File: src/rtl/bpsk_frame_gen_if.sv
// bpsk_frame_gen_if
//   Symbol-rate control, payload handshake and framed serial output of the
//   BPSK frame generator.
//   master : frame source / sequencer side (drives sym_en, start, din_*)
//   slave  : bpsk_frame_gen itself (drives din_ready and the framed outputs)
//   Signals:
//     sym_en      symbol strobe, one clock per bit period
//     start       frame request pulse
//     din_valid   payload bit available
//     din_bit     payload bit
//     din_ready   payload bit consumed this cycle (combinational)
//     bit_out     framed serial bit, held between strobes
//     bit_valid   bit_out carries a preamble/payload symbol
//     in_preamble bit_out carries a Barker chip
//     busy        frame in progress
//     underrun    one-cycle pulse: payload symbol had no valid data
//     frame_done  one-cycle pulse on the first cycle back in IDLE
interface bpsk_frame_gen_if;
  logic sym_en;
  logic start;
  logic din_valid;
  logic din_bit;
  logic din_ready;
  logic bit_out;
  logic bit_valid;
  logic in_preamble;
  logic busy;
  logic underrun;
  logic frame_done;

  modport master (
    output sym_en, start, din_valid, din_bit,
    input  din_ready, bit_out, bit_valid, in_preamble, busy, underrun, frame_done
  );

  modport slave (
    input  sym_en, start, din_valid, din_bit,
    output din_ready, bit_out, bit_valid, in_preamble, busy, underrun, frame_done
  );
endinterface

File: src/rtl/bpsk_frame_gen.sv
// bpsk_frame_gen
//   Framing stage of the BPSK transmitter. Each frame is a 13-chip Barker
//   preamble (MSB first), PAYLOAD_LEN bits pulled over a valid/ready
//   handshake, then GAP_LEN idle symbols. One bit is emitted per sym_en
//   strobe; all outputs except din_ready are registered and appear the
//   cycle after the strobe.
//   Ports:
//     clk_sig    system clock
//     reset_sig  synchronous, active-high reset
//     bus        bpsk_frame_gen_if.slave (strobe, start, payload handshake,
//                framed outputs and status pulses)
//   Optional feature (macro BPSK_DIFF_ENC_EN): differential encoding of the
//   preamble and payload, bit_out = raw ^ previous emitted bit, with the
//   reference cleared at frame start. Gap symbols are 0 and leave the
//   reference untouched. Without the macro bit_out is the raw bit.
module bpsk_frame_gen #(
  parameter int          PAYLOAD_LEN = 64,
  parameter int          GAP_LEN     = 4,
  parameter logic [12:0] BARKER      = 13'b1111100110101
) (
  input logic              clk_sig,
  input logic              reset_sig,
  bpsk_frame_gen_if.slave  bus
);

  localparam int PW = (PAYLOAD_LEN > 0) ? $clog2(PAYLOAD_LEN + 1) : 1;
  localparam int GW = (GAP_LEN > 0) ? $clog2(GAP_LEN + 1) : 1;
  localparam logic [PW-1:0] PAY_LAST = PW'(PAYLOAD_LEN - 1);
  localparam logic [GW-1:0] GAP_LAST = GW'((GAP_LEN > 0) ? GAP_LEN - 1 : 0);

  typedef enum logic [1:0] {S_IDLE, S_PRE, S_PAY, S_GAP} state_t;

  state_t         r_state;
  logic           r_pending;
  logic [3:0]     r_chip_cnt;
  logic [PW-1:0]  r_pay_cnt;
  logic [GW-1:0]  r_gap_cnt;
  logic           r_bit_out;
  logic           r_bit_valid;
  logic           r_in_pre;
  logic           r_busy;
  logic           r_underrun;
  logic           r_frame_done;

  logic           w_raw;
  logic           w_enc;

  // Raw symbol for the strobe being processed. In IDLE it is the first chip,
  // only used when a frame actually starts.
  always_comb begin
    w_raw = 1'b0;
    case (r_state)
      S_IDLE:  w_raw = BARKER[12];
      S_PRE:   w_raw = BARKER[4'd12 - r_chip_cnt];
      S_PAY:   w_raw = bus.din_valid & bus.din_bit;
      default: w_raw = 1'b0;
    endcase
  end

`ifdef BPSK_DIFF_ENC_EN
  logic r_ref;
  // At frame start the reference is logically 0, so the first chip passes raw.
  assign w_enc = (r_state == S_IDLE) ? w_raw : (w_raw ^ r_ref);

  always_ff @(posedge clk_sig) begin
    if (reset_sig) begin
      r_ref <= 1'b0;
    end else if (bus.sym_en && (r_state == S_PRE || r_state == S_PAY ||
                 (r_state == S_IDLE && (r_pending || bus.start)))) begin
      r_ref <= w_enc;
    end
  end
`else
  assign w_enc = w_raw;
`endif

  assign bus.din_ready   = (r_state == S_PAY) & bus.sym_en;
  assign bus.bit_out     = r_bit_out;
  assign bus.bit_valid   = r_bit_valid;
  assign bus.in_preamble = r_in_pre;
  assign bus.busy        = r_busy;
  assign bus.underrun    = r_underrun;
  assign bus.frame_done  = r_frame_done;

  always_ff @(posedge clk_sig) begin
    if (reset_sig) begin
      r_state      <= S_IDLE;
      r_pending    <= 1'b0;
      r_chip_cnt   <= '0;
      r_pay_cnt    <= '0;
      r_gap_cnt    <= '0;
      r_bit_out    <= 1'b0;
      r_bit_valid  <= 1'b0;
      r_in_pre     <= 1'b0;
      r_busy       <= 1'b0;
      r_underrun   <= 1'b0;
      r_frame_done <= 1'b0;
    end else begin
      r_underrun   <= 1'b0;
      r_frame_done <= 1'b0;
      case (r_state)
        S_IDLE: begin
          if (bus.sym_en) begin
            if (r_pending || bus.start) begin
              r_state     <= S_PRE;
              r_pending   <= 1'b0;
              r_chip_cnt  <= 4'd1;
              r_bit_out   <= w_enc;
              r_bit_valid <= 1'b1;
              r_in_pre    <= 1'b1;
              r_busy      <= 1'b1;
            end else begin
              r_bit_out   <= 1'b0;
              r_bit_valid <= 1'b0;
              r_in_pre    <= 1'b0;
            end
          end else if (bus.start) begin
            r_pending <= 1'b1;
          end
        end
        S_PRE: begin
          if (bus.sym_en) begin
            r_bit_out  <= w_enc;
            r_chip_cnt <= r_chip_cnt + 4'd1;
            // chip_cnt==12 means the 13th (last) chip is going out now
            if (r_chip_cnt == 4'd12) begin
              r_state   <= S_PAY;
              r_pay_cnt <= '0;
            end
          end
        end
        S_PAY: begin
          if (bus.sym_en) begin
            r_bit_out   <= w_enc;
            r_bit_valid <= 1'b1;
            r_in_pre    <= 1'b0;
            r_underrun  <= ~bus.din_valid;
            r_pay_cnt   <= r_pay_cnt + PW'(1);
            if (r_pay_cnt == PAY_LAST) begin
              if (GAP_LEN == 0) begin
                r_state      <= S_IDLE;
                r_busy       <= 1'b0;
                r_frame_done <= 1'b1;
              end else begin
                r_state   <= S_GAP;
                r_gap_cnt <= '0;
              end
            end
          end
        end
        S_GAP: begin
          if (bus.sym_en) begin
            r_bit_out   <= 1'b0;
            r_bit_valid <= 1'b0;
            r_in_pre    <= 1'b0;
            r_gap_cnt   <= r_gap_cnt + GW'(1);
            if (r_gap_cnt == GAP_LAST) begin
              r_state      <= S_IDLE;
              r_busy       <= 1'b0;
              r_frame_done <= 1'b1;
            end
          end
        end
        default: r_state <= S_IDLE;
      endcase
    end
  end

endmodule

File: src/flat_wrapper.sv
// flat-port wrapper written by rule: the top's interface ports become plain ports
module bpsk_frame_gen_flat 
#(
  parameter int          PAYLOAD_LEN = 64,
  parameter int          GAP_LEN     = 4,
  parameter logic [12:0] BARKER      = 13'b1111100110101
)
  (clk_sig, reset_sig, bus_sym_en, bus_start, bus_din_valid, bus_din_bit, bus_din_ready, bus_bit_out, bus_bit_valid, bus_in_preamble, bus_busy, bus_underrun, bus_frame_done);
  bpsk_frame_gen_if bus_i ();
  input logic clk_sig;
  input logic reset_sig;
  input wire logic [$bits(bus_i.sym_en)-1:0] bus_sym_en;
  input wire logic [$bits(bus_i.start)-1:0] bus_start;
  input wire logic [$bits(bus_i.din_valid)-1:0] bus_din_valid;
  input wire logic [$bits(bus_i.din_bit)-1:0] bus_din_bit;
  output wire logic [$bits(bus_i.din_ready)-1:0] bus_din_ready;
  output wire logic [$bits(bus_i.bit_out)-1:0] bus_bit_out;
  output wire logic [$bits(bus_i.bit_valid)-1:0] bus_bit_valid;
  output wire logic [$bits(bus_i.in_preamble)-1:0] bus_in_preamble;
  output wire logic [$bits(bus_i.busy)-1:0] bus_busy;
  output wire logic [$bits(bus_i.underrun)-1:0] bus_underrun;
  output wire logic [$bits(bus_i.frame_done)-1:0] bus_frame_done;
  assign bus_i.sym_en = bus_sym_en;
  assign bus_i.start = bus_start;
  assign bus_i.din_valid = bus_din_valid;
  assign bus_i.din_bit = bus_din_bit;
  assign bus_din_ready = bus_i.din_ready;
  assign bus_bit_out = bus_i.bit_out;
  assign bus_bit_valid = bus_i.bit_valid;
  assign bus_in_preamble = bus_i.in_preamble;
  assign bus_busy = bus_i.busy;
  assign bus_underrun = bus_i.underrun;
  assign bus_frame_done = bus_i.frame_done;
  bpsk_frame_gen #(.PAYLOAD_LEN(PAYLOAD_LEN), .GAP_LEN(GAP_LEN), .BARKER(BARKER)) u_core (.clk_sig(clk_sig), .reset_sig(reset_sig), .bus(bus_i));
endmodule
File: config.mk
export PLATFORM = asap7
export DESIGN_NAME = bpsk_frame_gen_flat
export DESIGN_NICKNAME = d
export VERILOG_FILES = /design/src/rtl/bpsk_frame_gen_if.sv /design/src/rtl/bpsk_frame_gen.sv /design/src/flat_wrapper.sv
export SDC_FILE = /design/constraint.sdc
export NUM_CORES = 1
export LEC_CHECK = 0
export ABC_AREA = 1
export BUFFER_PORTS_ARGS = -buffer_cell BUFx2_ASAP7_75t_R
export CAP_MARGIN = 10
export CORE_MARGIN = 1
export CORE_UTILIZATION = 60
export CORNER = WC
export DETAILED_ROUTE_END_ITERATION = 10
export MAX_ROUTING_LAYER = M5
export PLACE_DENSITY = 0.84
export SYNTH_ARGS = -nofsm -noshare
export SYNTH_HDL_FRONTEND = slang
export SYNTH_SLANG_ARGS = --single-unit
export TNS_END_PERCENT = 30
File: constraint.sdc
# times in ps, capacitances in fF
create_clock -name clk_sig -period 797 [get_ports clk_sig]
set_clock_uncertainty 20 [all_clocks]
set_input_delay 159.4 -clock clk_sig [delete_from_list [all_inputs] [get_ports clk_sig]]
set_output_delay 159.4 -clock clk_sig [all_outputs]
set_load 1 [all_outputs]
### Yosys cells after proc, flatten, opt, wreduce, memory -nomap -nowiden

Memories as Yosys holds them, arrays and structs flattened.
Cells that the tools add are included.

* flip-flop bits (word level): 23
* ROM bits: 16
* input port bits: 6
* output and inout port bits: 7
* memories: 1

Memories
* (no name shown): depth 16, bits a word 1, read ports 1, clocked after Yosys merged registers in 0, write ports 0, line bpsk_frame_gen.sv:54 `S_PRE: w_raw = BARKER[4'd12 - r_chip_cnt];`

* add/subtract/negate cells: 4
* order comparisons: 1
* eq/ne operators: 17
* multiplexer cells: 42
* bitwise gates (word level): 6
* reduce and logical (&&, ||, !) cells: 22

Operators by type and width (number)
* $mux W7: 3
* $mux W1: 16
* $mux W2: 8
* $reduce_and A4 Y1: 4
* $pmux W7 S2: 1
* $mux W4: 3
* $ne A2 B1 Y1 const B: 6
* $reduce_bool A2 Y1: 6
* $ne A2 B2 Y1 const B: 5
* $mux W3: 3
* $reduce_and A3 Y1: 3
* $pmux W2 S4: 1
* $pmux W4 S2: 1
* $reduce_and A8 Y1: 1
* $add A7 B1 Y7 const B: 1
* $eq A7 B6 Y1 const B: 1
* $pmux W1 S2: 3
* $pmux W1 S3: 2
* $pmux W3 S2: 1
* $reduce_or A3 Y1: 2
* $lt A4 B5 Y1 const B: 1
* $reduce_and A5 Y1: 1
* $add A4 B1 Y4 const B: 1
* $eq A2 B2 Y1 const B: 2
* other kinds (11): 16

### Logic depth before layout (Yosys ltp)

Gate-level depths: netlist of run 1.

* depth after elaboration: 7
* mapped depth: 8

### Least setup slack after synthesis of run 1

OpenSTA, ideal clock, no wires.

* path kind: input port to output port
* start point: input port bus_sym_en
* end point: output port bus_din_ready
* arrival time: 230.5 ps
* data required time: 617.6 ps
* path slack: 387.1 ps
* cell stages on the path: 2
* path buffers: 0
* path through: INVx1 -> NOR2x2

* word-level cells in the longest chain between the ends: 1

Ends and longest elaborated chain
* from (decl): line flat_wrapper.sv:12 `input wire logic [$bits(bus_i.sym_en)-1:0] bus_sym_en;`
* $and A1 B1 Y1: line bpsk_frame_gen.sv:77 `assign bus.din_ready = (r_state == S_PAY) & bus.sym_en;`
* to (decl): line flat_wrapper.sv:16 `output wire logic [$bits(bus_i.din_ready)-1:0] bus_din_ready;`

No other way between the ends.

### Worst setup path in the final report of run 1

* start point: register u_core.r_state[1]
* end point: output port bus_din_ready

* word-level cells in the longest chain between the ends: 2

Ends and longest elaborated chain
* from (decl): line bpsk_frame_gen.sv:33 `state_t r_state;`
* from (signal assigned): line bpsk_frame_gen.sv:87 `r_state <= S_IDLE;`
* from (signal assigned): line bpsk_frame_gen.sv:105 `r_state <= S_PRE;`
* from (signal assigned): line bpsk_frame_gen.sv:127 `r_state <= S_PAY;`
* $eq A2 B2 Y1: line bpsk_frame_gen.sv:77
* $and A1 B1 Y1: line bpsk_frame_gen.sv:77

No other way between the ends.

==> flow_summary.yaml, run 1 <==
drt:
  via_count: 1330
  wl_per_cell_um: 1.34
  wl_um: 295
  drt_pass1_iterations: 2
  drt_iter0_markers: 35
  drc: 0
  drt-vias-per-instance: 6.05
  ant_nets: 0
place:
  dp_slack_ps: 283
  place_hpwl_um: 235
  place_congestion: 0.497
  portBuffers: 12
power:
  peakVddDrop_mv: 2.15
  power.leakage_nw: 253
  power.total_mw: 0.0820
  power.density_nw_per_um2: 3720
critical_path:
  crit_start: "u_core.r_state[1]$_SDFFE_PP0P_"
  startpoint_type: "flop"
  reg2reg_setup_slack_ps: 377
  critical-path-top-delay-family: "flip-flops"
  path_class: "flop to primary output"
  worstPathArrival_ps: 382
  r2r-start: "u_core.r_state[1]$_SDFFE_PP0P_"
  reg2reg_to: "u_core.r_state[0]$_SDFFE_PP0P_"
  crit_buf_inv: 2
  crit_fanout: 8
  worstPathCellList: "INVx1 > NAND2x2 > NOR2x2 > BUFx2"
  critPathCaptureType: "primary output"
  reg2reg_depth: 7
  worst_ep_required_time_ps: 618
  cp_slowest_stage_delay_ps: 145
  cpMaxStageDelayCell: "DFFHQNx1"
floorplanning:
  fp.dieH_um: 7.77
  initial_core_util_pct: 61.5
  ioPinCount: 13
  core_um2: 32.5
  rows: 21
  die_x_um: 7.77
  die_area_um2: 60.4
layout:
  nets: 185
  diodes: 0
  drive_above_1_share_pct: 29.8
  area_delta_synth_final_pct: 10.4
  num-fill-cells: 183
sta:
  rsz0062_at_grt: "false"
  tightest_slew_ps: 154
  fin_tns_setup_ps: 0
  hold_violations: 0
  period_share_pct: 70.5
  fmax_mhz: 1780
  slew_headroom_pct: 51.8
  worst_slack_ps: 235
  finalMaxSlewViolations: 0
  setup_viol: 0
  period_minus_slack_ps: 562
yosys:
  synth-async-reset-ratio_pct: 0
  synthesis.area_um2: 20.0
  synth_cell_type_count: 27
  postSynthCellCount: 167
  synth_top_area_cell: "DFFHQNx1"
  ys_seq_area_share_pct: 33.6
  ys_ff_latch: 23
  synth.most_common_cell: "INVx1"
  syn_area_per_cell_um2: 0.120
  synth_common_cells: "INVx1 (29), DFFHQNx1 (23), NOR2x1 (15)"
  synth_top_area_share_pct: 33.6
  ys_warn_count: 1
  ys.flop_type: "DFFHQNx1"
  yosys-top-cells-area: "DFFHQNx1 (34%), AOI21x1 (8.2%), NOR2x1 (6.6%)"
  syn_nets: 173
clocking:
  clk_pin_slew_ps: 63
  cts_root_buf: "BUFx2"
  clockBufferDepth: 2
  cts_max_level: 1
  cts_tree: "built"
  ctsResizeCount: 0
  clock_sinks: 23
  clock_latency_ps: 73
  cts_buffers: 3
  post-cts-setup-buffer-count: 0
  hold_buffers: 0
hold_path:
  min_path_type: "flop to flop"
  holdPathStages: 3
  holdCritStartpoint: "u_core.bus.busy$_SDFFE_PP0P_"
  min_to: "u_core.bus.busy$_SDFFE_PP0P_"
global_routing:
  grtUsageTotal_pct: 8.68
  gr-total-overflow: 0
  grt_pass1_wl_um: 519
  grt_max_degree: 14
  grt_pass1_vias: 1262
job:
  cap_violations: 0
run_status:
  status: "finished, final reports clean"
## layout by cell type, fill, tap and decap left out, drive strengths merged
cell type / count
AND2: 10
AND3: 4
AND4: 2
AO21: 9
AOI21: 14
AOI211: 1
BUF: 16
DFFHQN: 23
INV: 33
NAND2: 15
NAND3: 3
NOR2: 18
NOR3: 1
OA21: 11
OA211: 3
OAI21: 7
OAI22: 1
OR3: 4
XNOR2: 1
XOR2: 2
## report_power, final
part | internal [mW] | switching, mW
combinational | 0.0125 | 0.0181
sequential | 0.0318 | 0.00385
clock | 0.00718 | 0.00820
total | 0.0516 | 0.0301
## layer usage
metal | track usage (%) | vias up | routed length [µm]
M4 | 1.47 | 13 | 16
M7 | - | - | 0
M1 | - | 549 | -
M3 | 14.0 | 59 | 149
M2 | 14.3 | 709 | 118
M5 | 2.54 | 0 | 10
M6 | - | 0 | 0
## final cells by class
type | instances | area [µm²] | share of cell area (%)
tap | 42 | 1.22 | 5.55
timing repair buffer | 12 | 0.875 | 3.97
sequential | 23 | 6.71 | 30.4
inverter | 33 | 1.53 | 6.94
clock buffer | 4 | 0.423 | 1.92
multi-input combinational | 106 | 11.3 | 51.2
## through the flow
stage                     cells  utilization [%]  hold slack [ps]  instance area (µm²)
after CTS                   220             68.0             75.6                 22.1
after global routing        220             68.0             79.7                 22.1
after floorplan             167                -             73.9                 20.0
after detailed placement    216             66.7             76.2                 21.6
final                       220             68.0             73.8                 22.1
after global placement      216             66.7             73.3                 21.6
## tightest hold or removal path, cell delays in order (launching register included)
cell and delay [ps]:
DFFHQNx1 82, INVx1 18, OAI21x1 13, AOI21x1 12
## registers in the layout, summed over array words and instances, names as in the netlist
signal and cells:
u_core.bus.bit_out 1, u_core.bus.bit_valid 1, u_core.bus.in_preamble 1, u_core.r_chip_cnt 4, u_core.r_pending 1, u_core.bus.frame_done 1
u_core.bus.underrun 1, u_core.r_gap_cnt 3, u_core.r_state 2, u_core.bus.busy 1, u_core.r_pay_cnt 7
## cell families (layout without fill, tap and decap cells)
logic type | Yosys count | count (layout) | synth area share, %
simple gates | 57 | 57 | 28.9
compound gates | 46 | 46 | 25.2
buf+inv | 38 | 49 | 9.85
flops | 23 | 23 | 33.6
xor+xnor | 3 | 3 | 2.48
## how the worst max path moves through the flow
stage               endpoint  slack, ps  cells after the start
4_1_cts        bus_din_ready        235                      4
3_3_place_gp   bus_din_ready        287                      4
5_1_grt        bus_din_ready        218                      4
3_5_place_dp   bus_din_ready        283                      4
6_report       bus_din_ready        235                      4
2_1_floorplan  bus_din_ready        387                      2
Note: power is estimated with default switching activity, not from simulation.
==> inputs of run 2 (changes only) <==
--- a/config.mk
+++ b/config.mk
@@ -5,15 +5,15 @@
 export SDC_FILE = /design/constraint.sdc
 export NUM_CORES = 1
 export LEC_CHECK = 0
-export ABC_AREA = 1
+export ABC_AREA = 0
 export BUFFER_PORTS_ARGS = -buffer_cell BUFx2_ASAP7_75t_R
 export CAP_MARGIN = 10
 export CORE_MARGIN = 1
-export CORE_UTILIZATION = 60
+export CORE_UTILIZATION = 54
 export CORNER = WC
 export DETAILED_ROUTE_END_ITERATION = 10
 export MAX_ROUTING_LAYER = M5
-export PLACE_DENSITY = 0.84
+export PLACE_DENSITY = 0.8
 export SYNTH_ARGS = -nofsm -noshare
 export SYNTH_HDL_FRONTEND = slang
 export SYNTH_SLANG_ARGS = --single-unit
==> constraint.sdc (replaced) <==
# times in ps, capacitances in fF
create_clock -name clk_sig -period 480 [get_ports clk_sig]
set_clock_uncertainty 20 [all_clocks]
set_input_delay 96 -clock clk_sig [delete_from_list [all_inputs] [get_ports clk_sig]]
set_output_delay 96 -clock clk_sig [all_outputs]
set_load 1 [all_outputs]
==> flow_summary.yaml, run 2 <==
run_status:
  status: "finished, final reports clean"
floorplanning:
  ioPinCount: 13
  die_area_um2: 69.3
  fp.dieH_um: 8.33
  die_x_um: 8.33
  initial_core_util_pct: 55.6
  core_um2: 38.9
  rows: 23
clocking:
  clockBufferDepth: 2
  cts_tree: "built"
  clock_latency_ps: 71
  cts_root_buf: "BUFx2"
  post-cts-setup-buffer-count: 0
  clock_sinks: 23
  clk_pin_slew_ps: 60
  cts_max_level: 1
  cts_buffers: 3
layout:
  nets: 181
  top_register: "u_core.r_pay_cnt"
  layout_common_cells: "DFFHQNx1 (22), INVx1 (20), BUFx2 (18), AND3x1 (12), NAND2x1 (11)"
  final_util_pct: 58.8
  diodes: 0
  layout_commonest_cell: "DFFHQNx1"
  num-fill-cells: 208
  regArea_um2: 6.72
  area_delta_synth_final_pct: 5.80
  largest_reg_flops: 7
  drive_above_1_share_pct: 36.2
  multi_input_area_um2: 12.2
  reg.largest.list: "u_core.r_pay_cnt (7), u_core.r_chip_cnt (4), u_core.r_gap_cnt (3)"
drt:
  drt_iter0_markers: 33
  via_count: 1442
  drt-vias-per-instance: 6.55
  wl_per_cell_um: 1.57
  wl_um: 345
  drc: 0
  ant_nets: 0
  drt_pass1_iterations: 2
power:
  power.leakage_nw: 266
  p_seq_share_pct: 51.2
  p_comb_share_pct: 29.3
  power.density_nw_per_um2: 4380
  clkPwrFrac_pct: 19.5
  peakVddDrop_mv: 1.58
  intPower_mw: 0.0683
  p_sw_mw: 0.0316
  p_sw_share_pct: 31.5
critical_path:
  worstPathArrival_ps: 340
  critPathCaptureType: "primary output"
  worst_ep_required_time_ps: 364
  crit_fanout: 8
  path_class: "flop to primary output"
  startpoint_type: "flop"
yosys:
  synth_common_cells: "DFFHQNx1 (23), INVx1 (20), AND3x1 (12)"
  synth.most_common_cell: "DFFHQNx1"
  postSynthCellCount: 170
  synth_xor_area_share_pct: 1.48
  synth_cell_type_count: 35
  synth-adder-area-share_pct: 0
  yosys-top-cells-area: "DFFHQNx1 (31%), AND3x1 (4.9%), NAND2x1 (4.5%)"
  synth_top_area_cell: "DFFHQNx1"
  synth_compound_area_share_pct: 30.6
  ys_warn_count: 1
  synth_comb_area_leader: "compound AO/OA/AOI/OAI gates"
  ys.flop_type: "DFFHQNx1"
  syn_nets: 176
  synth_top_area_share_pct: 31.0
  yosys.area_share.simple_pct: 24.3
  synth-async-reset-ratio_pct: 0
  syn_area_per_cell_um2: 0.127
  ys_seq_area_share_pct: 31.0
  synthesis.area_um2: 21.6
  ys_ff_latch: 23
global_routing:
  gr-total-overflow: 0
  grtUsageTotal_pct: 8.62
  grt_pass1_vias: 1382
  grt_max_degree: 16
  grt_pass1_wl_um: 583
sta:
  slew_headroom_pct: 53.7
  setup_viol: 0
  rsz0062_at_grt: "false"
  period_minus_slack_ps: 456
  period_share_pct: 94.9
  hold_violations: 0
  fin_tns_setup_ps: 0
  finalMaxSlewViolations: 0
  fmax_mhz: 2190
  tightest_slew_ps: 148
job:
  cap_violations: 0
hold_path:
  min_path_type: "primary input to flop"
place:
  place_hpwl_um: 270
  place_congestion: 0.526
  portBuffers: 12
==> run 2: layout make-up <==
class / instances / share of cell area [%]
Clock buffer: 4 / 1.27
Timing Repair Buffer: 15 / 5.10
Tap cell: 46 / 5.86
Sequential cell: 23 / 29.4
Multi-Input combinational cell: 109 / 53.3
Inverter: 23 / 5.04
==> run 2: worst paths after layout <==
check / startpoint / to / slack (ps) / cells past startpoint
setup / recovery: u_core.r_state[1]$_SDFFE_PP0P_ / bus_din_ready / 24 / 3
hold / removal: bus_din_valid / u_core.bus.underrun$_SDFF_PP0_ / 24 / 3
setup reg to reg: u_core.r_pay_cnt[0]$_SDFFE_PP0P_ / u_core.r_gap_cnt[1]$_SDFFE_PP0P_ / 89 / 4
hold reg to reg: u_core.bus.busy$_SDFFE_PP0P_ / u_core.bus.busy$_SDFFE_PP0P_ / 81 / 2
==> run 2: power groups by stage <==
stage / clock, mW / sequential, mW / combinational, mW
after floorplan: 0 / 0.0518 / 0.0281
after global placement: 0 / 0.0530 / 0.0292
after CTS: 0.0200 / 0.0512 / 0.0296
final: 0.0195 / 0.0513 / 0.0293
after detailed placement: 0 / 0.0531 / 0.0295
after global routing: 0.0212 / 0.0515 / 0.0310
==> run 2: cell families (layout without fill, tap and decap cells) <==
kind of cell / count (synthesis) / after routing
xor gates and xnor gates: 2 / 2
AOI/OAI and AO/OA: 49 / 49
buffers and inverters: 38 / 42
DFF: 23 / 23
and+or+nand+nor: 58 / 58
==> run 2: worst max-delay path: stages (launching register included) <==
cell,delay [ps]
DFFHQNx2,137
OR2x2,73
INVx4,24
BUFx2,33
==> run 2: through the flow <==
step	cells	hold slack [ps]	worst slack, ps	power, mW	instance area (µm²)
after floorplan	170	77.9	89.4	0.0799	21.6
after global placement	216	80.3	83.8	0.0822	22.6
after detailed placement	216	82.1	81.4	0.0826	22.6
after CTS	220	22.2	1.83	0.101	22.9
after global routing	220	19.6	11.3	0.104	22.9
final	220	23.7	24.3	0.100	22.9
==> run 2: routing by layer <==
layer	up-vias	wire (µm)	GRT usage, %
M1	598	-	-
M6	0	0	-
M2	774	138	15.0
M4	9	21	1.46
M3	61	178	13.7
M5	0	6	1.79
M7	-	0	-
==> run 2: timing repair <==
action | CTS | global route
hold buffers | 0 | 0
hold endpoints to repair | 0 | 0
setup endpoints to repair | 0 | 1
gates resized for setup | 0 | 1
==> inputs of run 3 (changes only) <==
--- a/config.mk
+++ b/config.mk
@@ -8,6 +8,7 @@
 export ABC_AREA = 0
 export BUFFER_PORTS_ARGS = -buffer_cell BUFx2_ASAP7_75t_R
 export CAP_MARGIN = 10
+export CORE_ASPECT_RATIO = 1.2
 export CORE_MARGIN = 1
 export CORE_UTILIZATION = 54
 export CORNER = WC
==> flow_summary.yaml, run 3 (synthesis gave the netlist of run 2 again) <==
run_status:
  status: "finished, final reports clean"
power:
  p_sw_mw: 0.0333
  p_comb_share_pct: 27.6
  power.density_nw_per_um2: 4630
  peakVddDrop_mv: 2.26
  intPower_mw: 0.0734
  power.leakage_nw: 268
  p_sw_share_pct: 31.1
  p_seq_share_pct: 48.0
  clkPwrFrac_pct: 24.5
critical_path:
  critPathCaptureType: "primary output"
  startpoint_type: "flop"
  cpMaxStageDelayCell: "DFFHQNx2"
  worstPathArrival_ps: 350
  worstPathCellList: "OR2x2 > INVx4 > BUFx2"
  crit_fanout: 11
  worst_ep_required_time_ps: 364
  cp_slowest_stage_delay_ps: 141
  path_class: "flop to primary output"
sta:
  rsz0062_at_grt: "false"
  tightest_slew_ps: 153
  period_minus_slack_ps: 466
  hold_violations: 0
  slew_headroom_pct: 52.2
  worst_hold_slack_ps: 19.1
  finalMaxSlewViolations: 0
  fin_tns_setup_ps: 0
  fmax_mhz: 2150
  setup_viol: 0
  period_share_pct: 97.0
global_routing:
  gr-total-overflow: 0
  grt_pass1_wl_um: 607
  grt_max_degree: 16
  grtUsageTotal_pct: 8.79
  grt_pass1_vias: 1416
floorplanning:
  initial_core_util_pct: 56.0
  rows: 25
  die_x_um: 7.78
  ioPinCount: 13
  core_um2: 38.6
  fp.dieH_um: 8.93
  die_area_um2: 69.4
clocking:
  clockBufferDepth: 2
  clock_sinks: 23
  clk_pin_slew_ps: 67
  cts_buffers: 3
  hold_buffers: 0
  cts_tree: "built"
  cts_root_buf: "BUFx2"
  clock_latency_ps: 75
  post-cts-setup-buffer-count: 0
  cts_max_level: 1
layout:
  reg.largest.list: "u_core.r_pay_cnt (7), u_core.r_chip_cnt (4), u_core.r_gap_cnt (3)"
  nets: 182
  layout_commonest_cell: "DFFHQNx1"
  diodes: 0
  drive_above_1_share_pct: 36.6
  area_delta_synth_final_pct: 6.95
  top_register: "u_core.r_pay_cnt"
  layout_common_cells: "DFFHQNx1 (22), INVx1 (20), BUFx2 (19), AND3x1 (12), NAND2x1 (11)"
  largest_reg_flops: 7
place:
  place_congestion: 0.516
  place_hpwl_um: 272
  portBuffers: 12
drt:
  drc: 0
  ant_nets: 0
  drt-vias-per-instance: 6.57
  drt_iter0_markers: 62
  wl_um: 360
  wl_per_cell_um: 1.60
  drt_pass1_iterations: 2
  via_count: 1479
hold_path:
  min_path_type: "primary input to flop"
job:
  cap_violations: 0
==> run 3: cell count changes in the layout (fill, tap and decap cells not counted) <==
cell | before | now
BUFx6f | 1 | 0
BUFx2 | 18 | 19
BUFx10 | 0 | 1
==> run 3: path summary, 6_finish.rpt <==
path | start | end | slack (ps) | depth (start not counted)
max | u_core.r_state[1]$_SDFFE_PP0P_ | bus_din_ready | 14 | 3
min | bus_din_valid | u_core.bus.underrun$_SDFF_PP0_ | 19 | 3
max reg2reg | u_core.r_state[0]$_SDFFE_PP0P_ | u_core.r_pay_cnt[6]$_SDFFE_PP0P_ | 85 | 5
min reg2reg | u_core.bus.in_preamble$_SDFFE_PP0P_ | u_core.bus.in_preamble$_SDFFE_PP0P_ | 81 | 2
==> run 3: final cells by class <==
cell class              count  area [µm²]
inverters                  23        1.15
repair buffers             16        1.17
clock buffers               4       0.423
fillers                   203        15.5
flip-flops and latches     23        6.72
multi-input cells         109        12.2
well taps                  50        1.46
==> run 3: layer usage <==
| metal | wire length (µm) | GRT usage [%] |
|---|---|---|
| M4 | 19 | 1.46 |
| M5 | 8 | 1.93 |
| M6 | 0 | - |
| M7 | 0 | - |
| M2 | 131 | 13.6 |
| M3 | 200 | 15.4 |
==> run 3: what timing repair did <==
action	4_1_cts	5_1_grt
setup endpoints to repair	1	0
endpoints found under the hold margin	0	0
gates resized for setup	1	0
==> run 3: through the flow <==
stage	area (µm²)	util (%)	std cells	setup slack (ps)	total power, mW
after floorplan	21.6	-	170	89.4	0.0799
after global placement	22.7	58.7	221	85.3	0.0821
after detailed placement	22.7	58.7	221	82.6	0.0825
after CTS	23.1	59.8	225	16.4	0.107
after global routing	23.1	59.8	225	7.03	0.110
final	23.1	59.8	225	14.5	0.107
==> run 3: worst max-delay path, delay by kind of cell, from the launching register on <==
kind / cells / cell delay, ps
DFF: 1 / 141
and+or+nand+nor: 1 / 73
buffers and inverters: 2 / 58
==> run 3: power by group through the flow <==
| stage | Clock (mW) | Sequential, mW | Combinational [mW] |
|---|---|---|---|
| final | 0.0262 | 0.0513 | 0.0295 |
| after floorplan | 0 | 0.0518 | 0.0281 |
| after global placement | 0 | 0.0530 | 0.0291 |
| after CTS | 0.0263 | 0.0513 | 0.0295 |
| after global routing | 0.0272 | 0.0515 | 0.0310 |
| after detailed placement | 0 | 0.0531 | 0.0294 |
